File: config.mk
export PLATFORM = asap7
export DESIGN_NAME = seg7_bus_reader
export DESIGN_NICKNAME = d
export VERILOG_FILES = /design/src/rtl/seg7_bus_reader.sv
export SDC_FILE = /design/constraint.sdc
export NUM_CORES = 1
export LEC_CHECK = 0
export BUFFER_PORTS_ARGS = -buffer_cell BUFx2_ASAP7_75t_R
export CAP_MARGIN = 20
export CORE_MARGIN = 1.2
export CORE_UTILIZATION = 45
export CORNER = WC
export CTS_CLUSTER_DIAMETER = 50
export DETAILED_ROUTE_END_ITERATION = 12
export PLACE_DENSITY = 0.77
export SYNTH_ARGS = -nofsm -noshare
export SYNTH_HDL_FRONTEND = slang
export SYNTH_SLANG_ARGS = --single-unit
export TNS_END_PERCENT = 100
File: constraint.sdc
# times in ps, capacitances in fF
create_clock -name clk -period 1225 [get_ports clk]
set_input_delay 245 -clock clk [delete_from_list [all_inputs] [get_ports clk]]
set_output_delay 245 -clock clk [all_outputs]
set_load 1 [all_outputs]
File: src/rtl/seg7_bus_reader.sv
// Readback monitor for a multiplexed active-low 4-digit 7-segment bus.
// Each digit pattern must be seen unchanged for STABLE_CYCLES samples before its slot is written.
module seg7_bus_reader #(
  parameter int STABLE_CYCLES = 4,
  parameter int NUM_DIGITS    = 4
) (
  input  logic                      clk,
  input  logic                      reset,
  input  logic [6:0]                seg_n,
  input  logic [NUM_DIGITS-1:0]     dig_n,
  output logic [4*NUM_DIGITS-1:0]   value,
  output logic [NUM_DIGITS-1:0]     blank,
  output logic [NUM_DIGITS-1:0]     err,
  output logic                      upd,
  output logic [1:0]                upd_idx
);

  localparam logic [7:0] STABLE_W = 8'(STABLE_CYCLES);

  typedef enum logic [1:0] {
    ST_IDLE   = 2'd0,
    ST_TRACK  = 2'd1,
    ST_COMMIT = 2'd2,
    ST_LOCKED = 2'd3
  } state_t;

  // Returns {illegal, blank, nibble} for an active-low g..a pattern.
  function automatic logic [5:0] seg_decode(input logic [6:0] pat);
    case (pat)
      7'h40:   seg_decode = {2'b00, 4'h0};
      7'h79:   seg_decode = {2'b00, 4'h1};
      7'h24:   seg_decode = {2'b00, 4'h2};
      7'h30:   seg_decode = {2'b00, 4'h3};
      7'h19:   seg_decode = {2'b00, 4'h4};
      7'h12:   seg_decode = {2'b00, 4'h5};
      7'h02:   seg_decode = {2'b00, 4'h6};
      7'h78:   seg_decode = {2'b00, 4'h7};
      7'h00:   seg_decode = {2'b00, 4'h8};
      7'h10:   seg_decode = {2'b00, 4'h9};
      7'h08:   seg_decode = {2'b00, 4'hA};
      7'h03:   seg_decode = {2'b00, 4'hB};
      7'h46:   seg_decode = {2'b00, 4'hC};
      7'h21:   seg_decode = {2'b00, 4'hD};
      7'h06:   seg_decode = {2'b00, 4'hE};
      7'h0E:   seg_decode = {2'b00, 4'hF};
      7'h7F:   seg_decode = {2'b01, 4'h0};
      default: seg_decode = {2'b10, 4'h0};
    endcase
  endfunction

  logic [6:0]            seg_s_r;
  logic [NUM_DIGITS-1:0] dig_s_r;
  state_t                state_r, state_nxt;
  logic [1:0]            cand_idx_r, cand_idx_nxt;
  logic [6:0]            cand_pat_r, cand_pat_nxt;
  logic [7:0]            cnt_r, cnt_nxt;
  logic                  sel_valid_s;
  logic [1:0]            sel_idx_s;
  logic                  same_s;
  logic [5:0]            dec_s;
  logic [4*NUM_DIGITS-1:0] value_r;
  logic [NUM_DIGITS-1:0] blank_r;
  logic [NUM_DIGITS-1:0] err_r;
  logic                  upd_r;
  logic [1:0]            upd_idx_r;

  // Input sample stage; reset value is an invalid (no digit) select.
  always_ff @(posedge clk) begin
    if (reset) begin
      seg_s_r <= 7'h7F;
      dig_s_r <= 4'hF;
    end else begin
      seg_s_r <= seg_n;
      dig_s_r <= dig_n;
    end
  end

  // One-hot-low select decode; anything else is invalid.
  always_comb begin
    sel_valid_s = 1'b1;
    sel_idx_s   = 2'd0;
    case (dig_s_r)
      4'b1110: sel_idx_s = 2'd0;
      4'b1101: sel_idx_s = 2'd1;
      4'b1011: sel_idx_s = 2'd2;
      4'b0111: sel_idx_s = 2'd3;
      default: sel_valid_s = 1'b0;
    endcase
  end

  assign same_s = sel_valid_s && (sel_idx_s == cand_idx_r) && (seg_s_r == cand_pat_r);
  assign dec_s  = seg_decode(cand_pat_r);

  // Qualifier state, candidate and stability count registers.
  always_ff @(posedge clk) begin
    if (reset) begin
      state_r    <= ST_IDLE;
      cand_idx_r <= 2'd0;
      cand_pat_r <= 7'h00;
      cnt_r      <= 8'd0;
    end else begin
      state_r    <= state_nxt;
      cand_idx_r <= cand_idx_nxt;
      cand_pat_r <= cand_pat_nxt;
      cnt_r      <= cnt_nxt;
    end
  end

  // Next-state logic; a new sample reloads the candidate with count 1.
  always_comb begin
    state_nxt    = state_r;
    cand_idx_nxt = cand_idx_r;
    cand_pat_nxt = cand_pat_r;
    cnt_nxt      = cnt_r;
    case (state_r)
      ST_IDLE, ST_LOCKED: begin
        if ((state_r == ST_LOCKED) && same_s) begin
          state_nxt = ST_LOCKED;
        end else if (sel_valid_s) begin
          state_nxt    = ST_TRACK;
          cand_idx_nxt = sel_idx_s;
          cand_pat_nxt = seg_s_r;
          cnt_nxt      = 8'd1;
        end else begin
          state_nxt = ST_IDLE;
        end
      end
      ST_TRACK: begin
        if (!sel_valid_s) begin
          state_nxt = ST_IDLE;
        end else if (!same_s) begin
          state_nxt    = ST_TRACK;
          cand_idx_nxt = sel_idx_s;
          cand_pat_nxt = seg_s_r;
          cnt_nxt      = 8'd1;
        end else begin
          cnt_nxt = (cnt_r >= STABLE_W) ? STABLE_W : (cnt_r + 8'd1);
          if (cnt_r >= (STABLE_W - 8'd1)) begin
            state_nxt = ST_COMMIT;
          end else begin
            state_nxt = ST_TRACK;
          end
        end
      end
      ST_COMMIT: state_nxt = ST_LOCKED;
      default:   state_nxt = ST_IDLE;
    endcase
  end

  // Slot write on commit; only the candidate's slot changes.
  always_ff @(posedge clk) begin
    if (reset) begin
      value_r   <= '0;
      blank_r   <= '1;
      err_r     <= '0;
      upd_r     <= 1'b0;
      upd_idx_r <= 2'd0;
    end else begin
      upd_r <= 1'b0;
      if (state_r == ST_COMMIT) begin
        upd_r     <= 1'b1;
        upd_idx_r <= cand_idx_r;
        case (dec_s[5:4])
          2'b00: begin
            value_r[{cand_idx_r, 2'b00} +: 4] <= dec_s[3:0];
            blank_r[cand_idx_r] <= 1'b0;
            err_r[cand_idx_r]   <= 1'b0;
          end
          2'b01: begin
            blank_r[cand_idx_r] <= 1'b1;
            err_r[cand_idx_r]   <= 1'b0;
          end
          default: begin
            blank_r[cand_idx_r] <= 1'b0;
            err_r[cand_idx_r]   <= 1'b1;
          end
        endcase
      end
    end
  end

  assign value   = value_r;
  assign blank   = blank_r;
  assign err     = err_r;
  assign upd     = upd_r;
  assign upd_idx = upd_idx_r;

endmodule

==> metrics.md, run 1 <==
| Metric | Value |
|---|---|
| LEAKAGE | between 500 and 600 nW |
| GR Overflow Total | 0 |
| CTS Buffer Depth | 2 |
| Largest area contributor in the netlist | DFFHQNx1 |
| Worst-Skew Late Latency | ~88 ps |
| Number of global-route vias before repair | ~2700 |
| Global-route wire length before repair | 1.19 mm |
| Post-synthesis sequential area ratio | 35.1% |
| Top-count cell post-synth | DFFHQNx1 |
| Final hold vios | 0 |
| Post-synthesis area per instance | 0.127 µm² |
| FP Rows | 35 |
| M3 WL post-DR | 324 µm |
| DP Wirelength | 527 µm |
| Port Buffers | 39 |
| Cell Area, Synth | about 43 µm² |
| Vias/cell | roughly 6.5 |
| CP startpoint kind | flop |
| Area growth, synth to finish | 5.91% |
| M4 Routed Length | 61 µm |
| Core Area | 91.9 µm² |
| Share of cells above drive strength 1 | 36.6% |
| # nets final | 370 |
| Post-Place Worst Slack | 690 ps |
| Worst-path clk slew | 74 ps |
| Worst rel slew slack | about 21% |
| Pwr Density | around 1700 mW/mm² |
| Clock sinks | 52 |
| Worst-Margin Slew | 253 ps |
| Minimum clock period | 550 ps |
| Die Wd | 12.2 µm |
| GPL Wtd Cong | around 0.53 |
| Pins Over Slew Limit | 0 |
| Setup crit end kind | flop |
| RSZ-0062 raised after global routing | false |
| Syn Inst Count | 339 |
| CTS buffer count | 5 |
| Final worst setup slack | 675 ps |
| CP cell instances | XOR2x2, AND5x1, OR3x1, NOR3x1, AO221x1, OA21x2 |
| Filler cells | 472 |
| Largest net degree at the start of global routing | 42 |
| CP max-delay cell | DFFHQNx1 |
| CP Class | reg -> reg |
| DR pass1 iterations | 2 |
| Routed vias | 2763 |
| Share of the synthesized area in the top cell type | 35.1% |
| Mapped Nets | roughly 350 |
| Worst path bufs/invs | 0 |
| Setup TNS | 0 ps |
| All-layer global routing usage | 5.86% |
| Synth warn | 1 |
| Max cap viols | 0 |
| CTS tree | built |
| ANT nets after route | 0 |
| Register area | 15.2 µm² |
| Placed cell area | around 45 µm² |
| Seq cells post-synth | between 50 and 60 |
| Routed WL | approximately 700 µm |
| Final setup fails | 0 |
| Post-cts resize count | 0 |
| H-tree depth | 2 |
| Hold slack final | 99.1 ps |
| Commonest cells in the netlist | DFFHQNx1 (52), INVx1 (47), NOR2x1 (22) |
| Diode count | 0 |
| Post-CTS Setup Inserts | 0 |
| DIE HEIGHT | ~12 µm |
| Hold_buf cts | 0 |
| Area of the multi-input gates | 22.7 µm² |
| Clock root cell | BUFx2 |
| Starting Density | between 40% and 50% |
| Wirelength per Cell | 1.62 µm |
| Iter 0 DRT Violations | 146 |
| Crit Path Max Fanout | 20 |
| M2 wire length | 297 µm |
| Ys async rst share | 0% |
| Post-Layout Cell Count | around 430 |
| Num ports | 40 |
| CP Data Arrival Time | 615 ps |
| Post-Place Cells | 420 |
| Period utilization | ~45% |
| Post-route clock skew | 10.2 ps |
| Die area | 149 µm² |
| Crit-path max cell delay | around 150 ps |
| Post-route DRC | 0 |
| Top Metal Used | M5 |
| Hold WC Path Type | reg -> reg |
| Post-synth cell types | 33 |
| CP top delay family | simple AND/OR/NAND/NOR gates |
| Run status | completed |
| Peak VDD IR | 0.548 mV |
| Design Area, Final | 45.7 µm² |
| Worst path required time | approximately 1300 ps |
| Highest Clock Rate | 1820 MHz |
| Area contributors post-synth | DFFHQNx1 (35%), INVx1 (4.8%), NOR2x1 (4.5%), OR2x2 (4.1%), OA21x2 (4.0%) |
| Synth Flop Type | DFFHQNx1 |
## flip-flops by register name, indices dropped and copies added, names as in the netlist
| name | cells |
|---|---|
| cnt_r | 3 |
| upd_idx | 2 |
| seg_s_r | 7 |
| value | 16 |
| cand_idx_r | 2 |
| blank | 4 |
| upd | 1 |
| state_r | 2 |
| err | 4 |
| dig_s_r | 4 |
| cand_pat_r | 7 |
## layer usage
layer	GRT usage, %	vias up
M7	0	-
M6	0	0
M5	1.48	0
M4	2.08	14
M3	11.1	113
M2	13.9	1459
M1	-	1177
## cells in the final DEF (no fill, tap or decap), types with 4 or more instances in the layout
cell type,instances
DFFHQNx1,52
BUFx2,48
INVx1,47
NOR2x1,22
OR2x2,20
NAND2x1,18
AO21x1,17
OA21x2,17
OA211x2,14
OR3x1,13
AND3x1,10
XOR2x2,10
AND2x2,9
AO221x1,9
OR4x1,7
AND5x1,7
AND4x1,5
AOI21x1,5
AO211x2,4
OAI21x1,4
## power breakdown
group | total, W | internal [W] | leakage, nW | switching, W
clock | 0.0000190 | 0.00000690 | 11.0 | 0.0000120
combinational | 0.0000159 | 0.00000705 | 415 | 0.00000847
sequential | 0.0000442 | 0.0000410 | 146 | 0.00000297
## area by class of cell
cell class	instances	share of cell area, %
clock inverters	1	0.160
well taps	70	4.47
inverters	47	4.50
clock buffers	7	1.40
flip-flops and latches	52	33.2
multi-input cells	209	49.6
repair buffers	42	6.70
## path summary, 6_finish.rpt
| path | startpoint | end | cells past startpoint | slack (ps) |
|---|---|---|---|---|
| worst min-delay path | value[3] | value[3] | 2 | 99 |
| worst min register to register | value[3] | value[3] | 2 | 99 |
| worst max register to register | cand_pat_r[4] | value[12] | 6 | 675 |
| worst max-delay path | cand_pat_r[4] | value[12] | 6 | 675 |
## metrics by stage
stage | util [%] | power [W]
final | 49.7 | 0.0000790
after global routing | 49.7 | 0.0000817
after CTS | 49.7 | 0.0000793
after detailed placement | 49.0 | 0.0000617
after global placement | 49.0 | 0.0000614
after floorplan | - | 0.0000635
## cell families after synthesis
group                  count (synthesis)  share of synthesized area, %
flip-flops                            52                          35.1
buffers and inverters                 78                          12.3
XOR/XNOR                              12                          4.49
AND/OR/NAND/NOR                      120                          26.1
AO/OA/AOI/OAI                         77                          21.9
## worst min-delay path, cell delays in order, from the launching register on
cell	delay (ps)
DFFHQNx1	88
OR2x2	34
OAI21x1	12
Power figures use the tool's default switching activity.
==> run 2, diff against run 1 <==
--- a/config.mk
+++ b/config.mk
@@ -12,7 +12,7 @@
 export CORNER = WC
 export CTS_CLUSTER_DIAMETER = 50
 export DETAILED_ROUTE_END_ITERATION = 12
-export PLACE_DENSITY = 0.77
+export PLACE_DENSITY = 0.79
 export SYNTH_ARGS = -nofsm -noshare
 export SYNTH_HDL_FRONTEND = slang
 export SYNTH_SLANG_ARGS = --single-unit
==> constraint.sdc (replaced) <==
# times in ps, capacitances in fF
create_clock -name clk -period 505 [get_ports clk]
set_input_delay 101 -clock clk [delete_from_list [all_inputs] [get_ports clk]]
set_output_delay 101 -clock clk [all_outputs]
set_load 1 [all_outputs]
==> run 2 against run 1 <==
Compared with the run above: sequential power up 140%; count of clock-buffer cells in the layout is 1 higher; combinational power rose to 2.8 times the previous value; cell area up 3.2%; sequential cell count did not move; via count grew 2.8%; hold slack got worse by 61 ps; die area unchanged; clock skew grew 1.0 ps; critical path depth grew 1.
==> metrics.md, run 2 (synthesis gave the netlist of run 1 again) <==
| Metric | Value |
|---|---|
| Starting Density | between 40 and 50% |
| Hold WC Path Type | in -> reg |
| Diode count | 0 |
| H-tree depth | 2 |
| Worst path bufs/invs | 2 |
| Run status | completed |
| Area growth, synth to finish | 9.26% |
| ANT nets after route | 0 |
| CP max-delay cell | DFFHQNx1 |
| DR pass1 iterations | 4 |
| Vias/cell | 6.44 |
| Pins Over Slew Limit | 0 |
| CTS Buffer Depth | 2 |
| CP top delay family | compound AO/OA/AOI/OAI gates |
| Worst-Margin Slew | 178 ps |
| Worst-Skew Late Latency | 87 ps |
| Final setup fails | 0 |
| CP startpoint kind | flop |
| CP cell instances | BUFx2, AND5x1, AO22x1, AOI211x1, BUFx6f, AOI21x1, OA21x2 |
| Minimum clock period | a little under 500 ps |
| Period utilization | 95.5% |
| Highest Clock Rate | 2070 MHz |
| Routed vias | 2839 |
| Most common cell after layout, fill and taps aside | BUFx2 |
| Number of global-route vias before repair | 2730 |
| LEAKAGE | 600 nW |
| Die area | 149 µm² |
| Peak VDD IR | 1.78 mV |
| Setup TNS | 0 ps |
| Num ports | 40 |
| Clock root cell | BUFx2 |
| Crit Path Max Fanout | 24 |
| Final hold vios | 0 |
| Die Wd | 12.2 µm |
| DIE HEIGHT | between 10 and 15 µm |
| All-layer global routing usage | 5.84% |
| Max cap viols | 0 |
| # nets final | 383 |
| Pwr Density | 4400 mW/mm² |
| Iter 0 DRT Violations | roughly 130 |
| Worst rel slew slack | 44.4% |
| CP Data Arrival Time | 549 ps |
| Largest net degree at the start of global routing | 42 |
| GPL Wtd Cong | 0.567 |
| Number of flip-flops in the largest register | 16 |
| GR Overflow Total | 0 |
| RSZ-0062 raised after global routing | false |
| Core Area | 91.9 µm² |
| Global-route wire length before repair | roughly 1.2 mm |
| Post-route clock skew | 11.2 ps |
| Wirelength per Cell | 1.59 µm |
| DP Wirelength | 543 µm |
| Post-Place Cells | 431 |
| CTS buffer count | 5 |
| Setup crit end kind | flop |
| CTS tree | built |
| Post-Layout Cell Count | approximately 440 |
| CP Class | reg -> reg |
| Post-route DRC | 0 |
| FP Rows | 35 |
| Worst-path clk slew | between 60 and 70 ps |
| Filler cells | 488 |
| Port Buffers | 39 |
| Worst path required time | 571 ps |
| Share of cells above drive strength 1 | 38.8% |
| Crit-path max cell delay | 118 ps |
| Clock sinks | 52 |
| Routed WL | about 700 µm |
| Commonest non-fill, non-tap cells in the layout | BUFx2 (54), DFFHQNx1 (52), INVx1 (47) |
[run 2: cell types whose count changed in the layout (fill, tap and decap cells not counted), sizes merged]
cell | previous run | this run
BUF | 49 | 63
INV | 48 | 47
[run 2: worst paths after layout]
| kind | from | to | slack [ps] | cells after the start |
|---|---|---|---|---|
| setup reg to reg | cand_pat_r[4] | value[8] | 23 | 7 |
| setup / recovery | cand_pat_r[4] | value[8] | 23 | 7 |
| hold reg to reg | value[11] | value[11] | 99 | 2 |
| hold / removal | seg_n[6] | seg_s_r[6] | 38 | 2 |
[run 2: area by class of cell]
type	instances	area, µm²	share of cell area, %
Multi-Input combinational cell	209	22.7	48.1
Sequential cell	52	15.2	32.2
Timing Repair Buffer	55	4.23	8.97
Inverter	47	2.06	4.36
Tap cell	70	2.04	4.33
Clock buffer	8	0.991	2.10
[run 2: per-layer routing]
metal	wire length (µm)	track usage (%)	part of all wire [%]	vias to the layer above
M3	348	12.1	50	154
M5	13	1.32	1.9	0
M6	0	0	0	0
M2	279	12.9	40	1468
M1	-	-	-	1203
M7	0	0	0	-
M4	58	1.97	8.3	14
[run 2: per-stage QoR]
step	power, W	hold slack (ps)	cell area, µm²	worst slack, ps	utilization [%]
after detailed placement	0.000152	101	45.9	24.2	50.0
final	0.000207	37.9	47.1	22.7	51.3
after global routing	0.000213	30.0	47.1	5.39	51.3
after global placement	0.000152	99.9	45.9	32.8	50.0
after floorplan	0.000153	95.2	43.1	41.9	-
after CTS	0.000207	37.0	46.9	13.7	51.1
[run 2: power by group]
part	switching, W	total, W	internal (W)
combinational	0.0000241	0.0000453	0.0000207
sequential	0.00000492	0.000105	0.0000995
clock	0.0000294	0.0000573	0.0000278
[run 2: repair_timing]
item,4_1_cts,5_1_grt
setup buffers,0,2
hold buffers,0,0
resized for setup,0,0
endpoints found under the setup margin,0,1
==> run 3, diff against run 2 <==
--- a/config.mk
+++ b/config.mk
@@ -5,14 +5,14 @@
 export SDC_FILE = /design/constraint.sdc
 export NUM_CORES = 1
 export LEC_CHECK = 0
-export BUFFER_PORTS_ARGS = -buffer_cell BUFx2_ASAP7_75t_R
+export BUFFER_PORTS_ARGS = -buffer_cell BUFx4_ASAP7_75t_R
 export CAP_MARGIN = 20
 export CORE_MARGIN = 1.2
 export CORE_UTILIZATION = 45
 export CORNER = WC
 export CTS_CLUSTER_DIAMETER = 50
 export DETAILED_ROUTE_END_ITERATION = 12
-export PLACE_DENSITY = 0.79
+export PLACE_DENSITY = 0.77
 export SYNTH_ARGS = -nofsm -noshare
 export SYNTH_HDL_FRONTEND = slang
 export SYNTH_SLANG_ARGS = --single-unit
==> constraint.sdc (replaced) <==
# times in ps, capacitances in fF
create_clock -name clk -period 560 [get_ports clk]
set_input_delay 112 -clock clk [delete_from_list [all_inputs] [get_ports clk]]
set_output_delay 112 -clock clk [all_outputs]
set_load 1 [all_outputs]
==> run 3 against run 2 <==
Compared with the run above: setup slack improved by 17 ps; die area stayed put; hold slack better by 19 ps; register-to-register slack better by 17 ps; critical path depth is the same; sequential cell count did not move; clock skew fell by 1.1 ps; via count is 3.5% lower; non-clock buffer count fell by 11.
==> metrics.md, run 3 (synthesis gave the netlist of run 1 again) <==
| Metric | Value |
|---|---|
| Run status | completed |
| Util after Layout | 51.5% |
| DP Wirelength | approximately 530 µm |
| Peak VDD IR | 1.73 mV |
| All-layer global routing usage | ~5.7% |
| Max cap viols | 0 |
| Starting Density | 47.0% |
| Clock root cell | BUFx2 |
| Clock sinks | between 50 and 60 |
| CP cell instances | INVx1, AND5x1, AO22x1, AOI211x1, BUFx3, AOI21x1, OA21x2 |
| Pins Over Slew Limit | 0 |
| Register area | 15.2 µm² |
| Iter 0 DRT Violations | 117 |
| Area growth, synth to finish | 9.60% |
| Power Total | 0.000185 W |
| GR Overflow Total | 0 |
| Post-Place Cells | 422 |
| Worst-Skew Late Latency | 87 ps |
| Post-route clock skew | 10.1 ps |
| FP Rows | 35 |
| LEAKAGE | roughly 640 nW |
| Most common cell after layout, fill and taps aside | DFFHQNx1 |
| H-tree depth | 2 |
| Final hold vios | 0 |
| Core Area | 91.9 µm² |
| CP max-delay cell | DFFHQNx1 |
| Post-cts resize count | 0 |
| Post-route DRC | 0 |
| Design Area, Final | around 47 µm² |
| Worst rel slew slack | 42.7% |
| Vias/cell | roughly 6.4 |
| R2r worst-path depth | 7 |
| Routed vias | 2740 |
| Die area | between 100 and 150 µm² |
| CTS buffer count | 5 |
| CP Class | reg -> reg |
| CTS Buffer Depth | 2 |
| Wirelength per Cell | 1.59 µm |
| Worst-Margin Slew | 183 ps |
| DIE HEIGHT | 12.2 µm |
| Filler cells | roughly 460 |
| Worst-path clk slew | 74 ps |
| Commonest non-fill, non-tap cells in the layout | DFFHQNx1 (52), INVx1 (47), BUFx4 (39) |
| RSZ-0062 raised after global routing | false |
| Crit Path Max Fanout | 24 |
| Port Buffers | 39 |
| Minimum clock period | 520 ps |
| M3 WL post-DR | roughly 320 µm |
| Number of flip-flops in the largest register | 16 |
| Setup crit end kind | flop |
| Diode count | 0 |
| Setup TNS | 0 ps |
| Largest net degree at the start of global routing | 25 |
| Die Wd | 12.2 µm |
| Hold Path Stages | 2 |
| Number of global-route vias before repair | 2535 |
| Crit-path max cell delay | between 100 and 150 ps |
| DR pass1 iterations | 4 |
| CP startpoint kind | flop |
| Hold_buf cts | 0 |
| Hold WC Path Type | in -> reg |
| Highest Clock Rate | 1920 MHz |
| Area of the multi-input gates | 22.7 µm² |
| Worst path required time | around 630 ps |
| Global-route wire length before repair | 1.14 mm |
| GPL Wtd Cong | 0.553 |
| CTS tree | built |
| M4 Routed Length | 51 µm |
| Period utilization | between 90% and 100% |
| Top Metal Used | M5 |
| ANT nets after route | 0 |
| Pwr Density | 3900 mW/mm² |
| Routed WL | 684 µm |
| # nets final | 372 |
| Post-CTS Setup Inserts | 0 |
| CP Data Arrival Time | 586 ps |
| M2 wire length | 300 µm |
| Post-Layout Cell Count | 430 |
| Placed cell area | approximately 46 µm² |
| Final setup fails | 0 |
| Share of cells above drive strength 1 | 36.9% |
| Num ports | 40 |
==> run 3: cell types whose count changed in the layout (fill, tap and decap cells not counted), sizes merged <==
| cell | before | now |
|---|---|---|
| BUF | 63 | 52 |
==> run 3: final timing paths <==
kind / start / end / slack, ps
worst max-delay path: cand_pat_r[1] / value[5] / 40
worst min-delay path: reset / state_r[1] / 57
worst max register to register: cand_pat_r[1] / value[5] / 40
worst min register to register: value[3] / value[3] / 98
==> run 3: layout make-up <==
class / count / share of cell area, %
sequential: 52 / 32.1
multi-input combinational: 209 / 47.9
inverter: 47 / 4.35
tap: 70 / 4.32
timing repair buffer: 44 / 9.25
clock buffer: 8 / 2.10
==> run 3: per-layer routing <==
metal | up-vias | track usage [%]
M1 | 1182 | -
M2 | 1427 | 13.3
M3 | 117 | 10.8
M4 | 14 | 2.24
M5 | 0 | 1.23
M6 | 0 | 0
M7 | - | 0
==> run 3: stage by stage <==
| stage | setup slack, ps | hold slack, ps |
|---|---|---|
| floorplan | 96.9 | 95.2 |
| global placement | 65.1 | 99.8 |
| detailed placement | 54.8 | 101 |
| CTS | 41.1 | 57.9 |
| global route | 16.9 | 51.2 |
| finish | 39.6 | 57.2 |
==> run 3: power breakdown <==
group | internal [W] | switching [W] | leakage (nW) | total, W
clock network | 0.0000251 | 0.0000269 | 17.4 | 0.0000520
logic | 0.0000168 | 0.0000192 | 474 | 0.0000365
registers | 0.0000898 | 0.00000624 | 146 | 0.0000962
total | 0.000132 | 0.0000523 | 637 | 0.000185
==> run 3: worst max-delay path: cells and delay by family, from the launching register on <==
kind	cells	cell delay [ps]
AOI/OAI and AO/OA	4	158
buffers and inverters	2	122
DFF	1	134
and+or+nand+nor	1	81
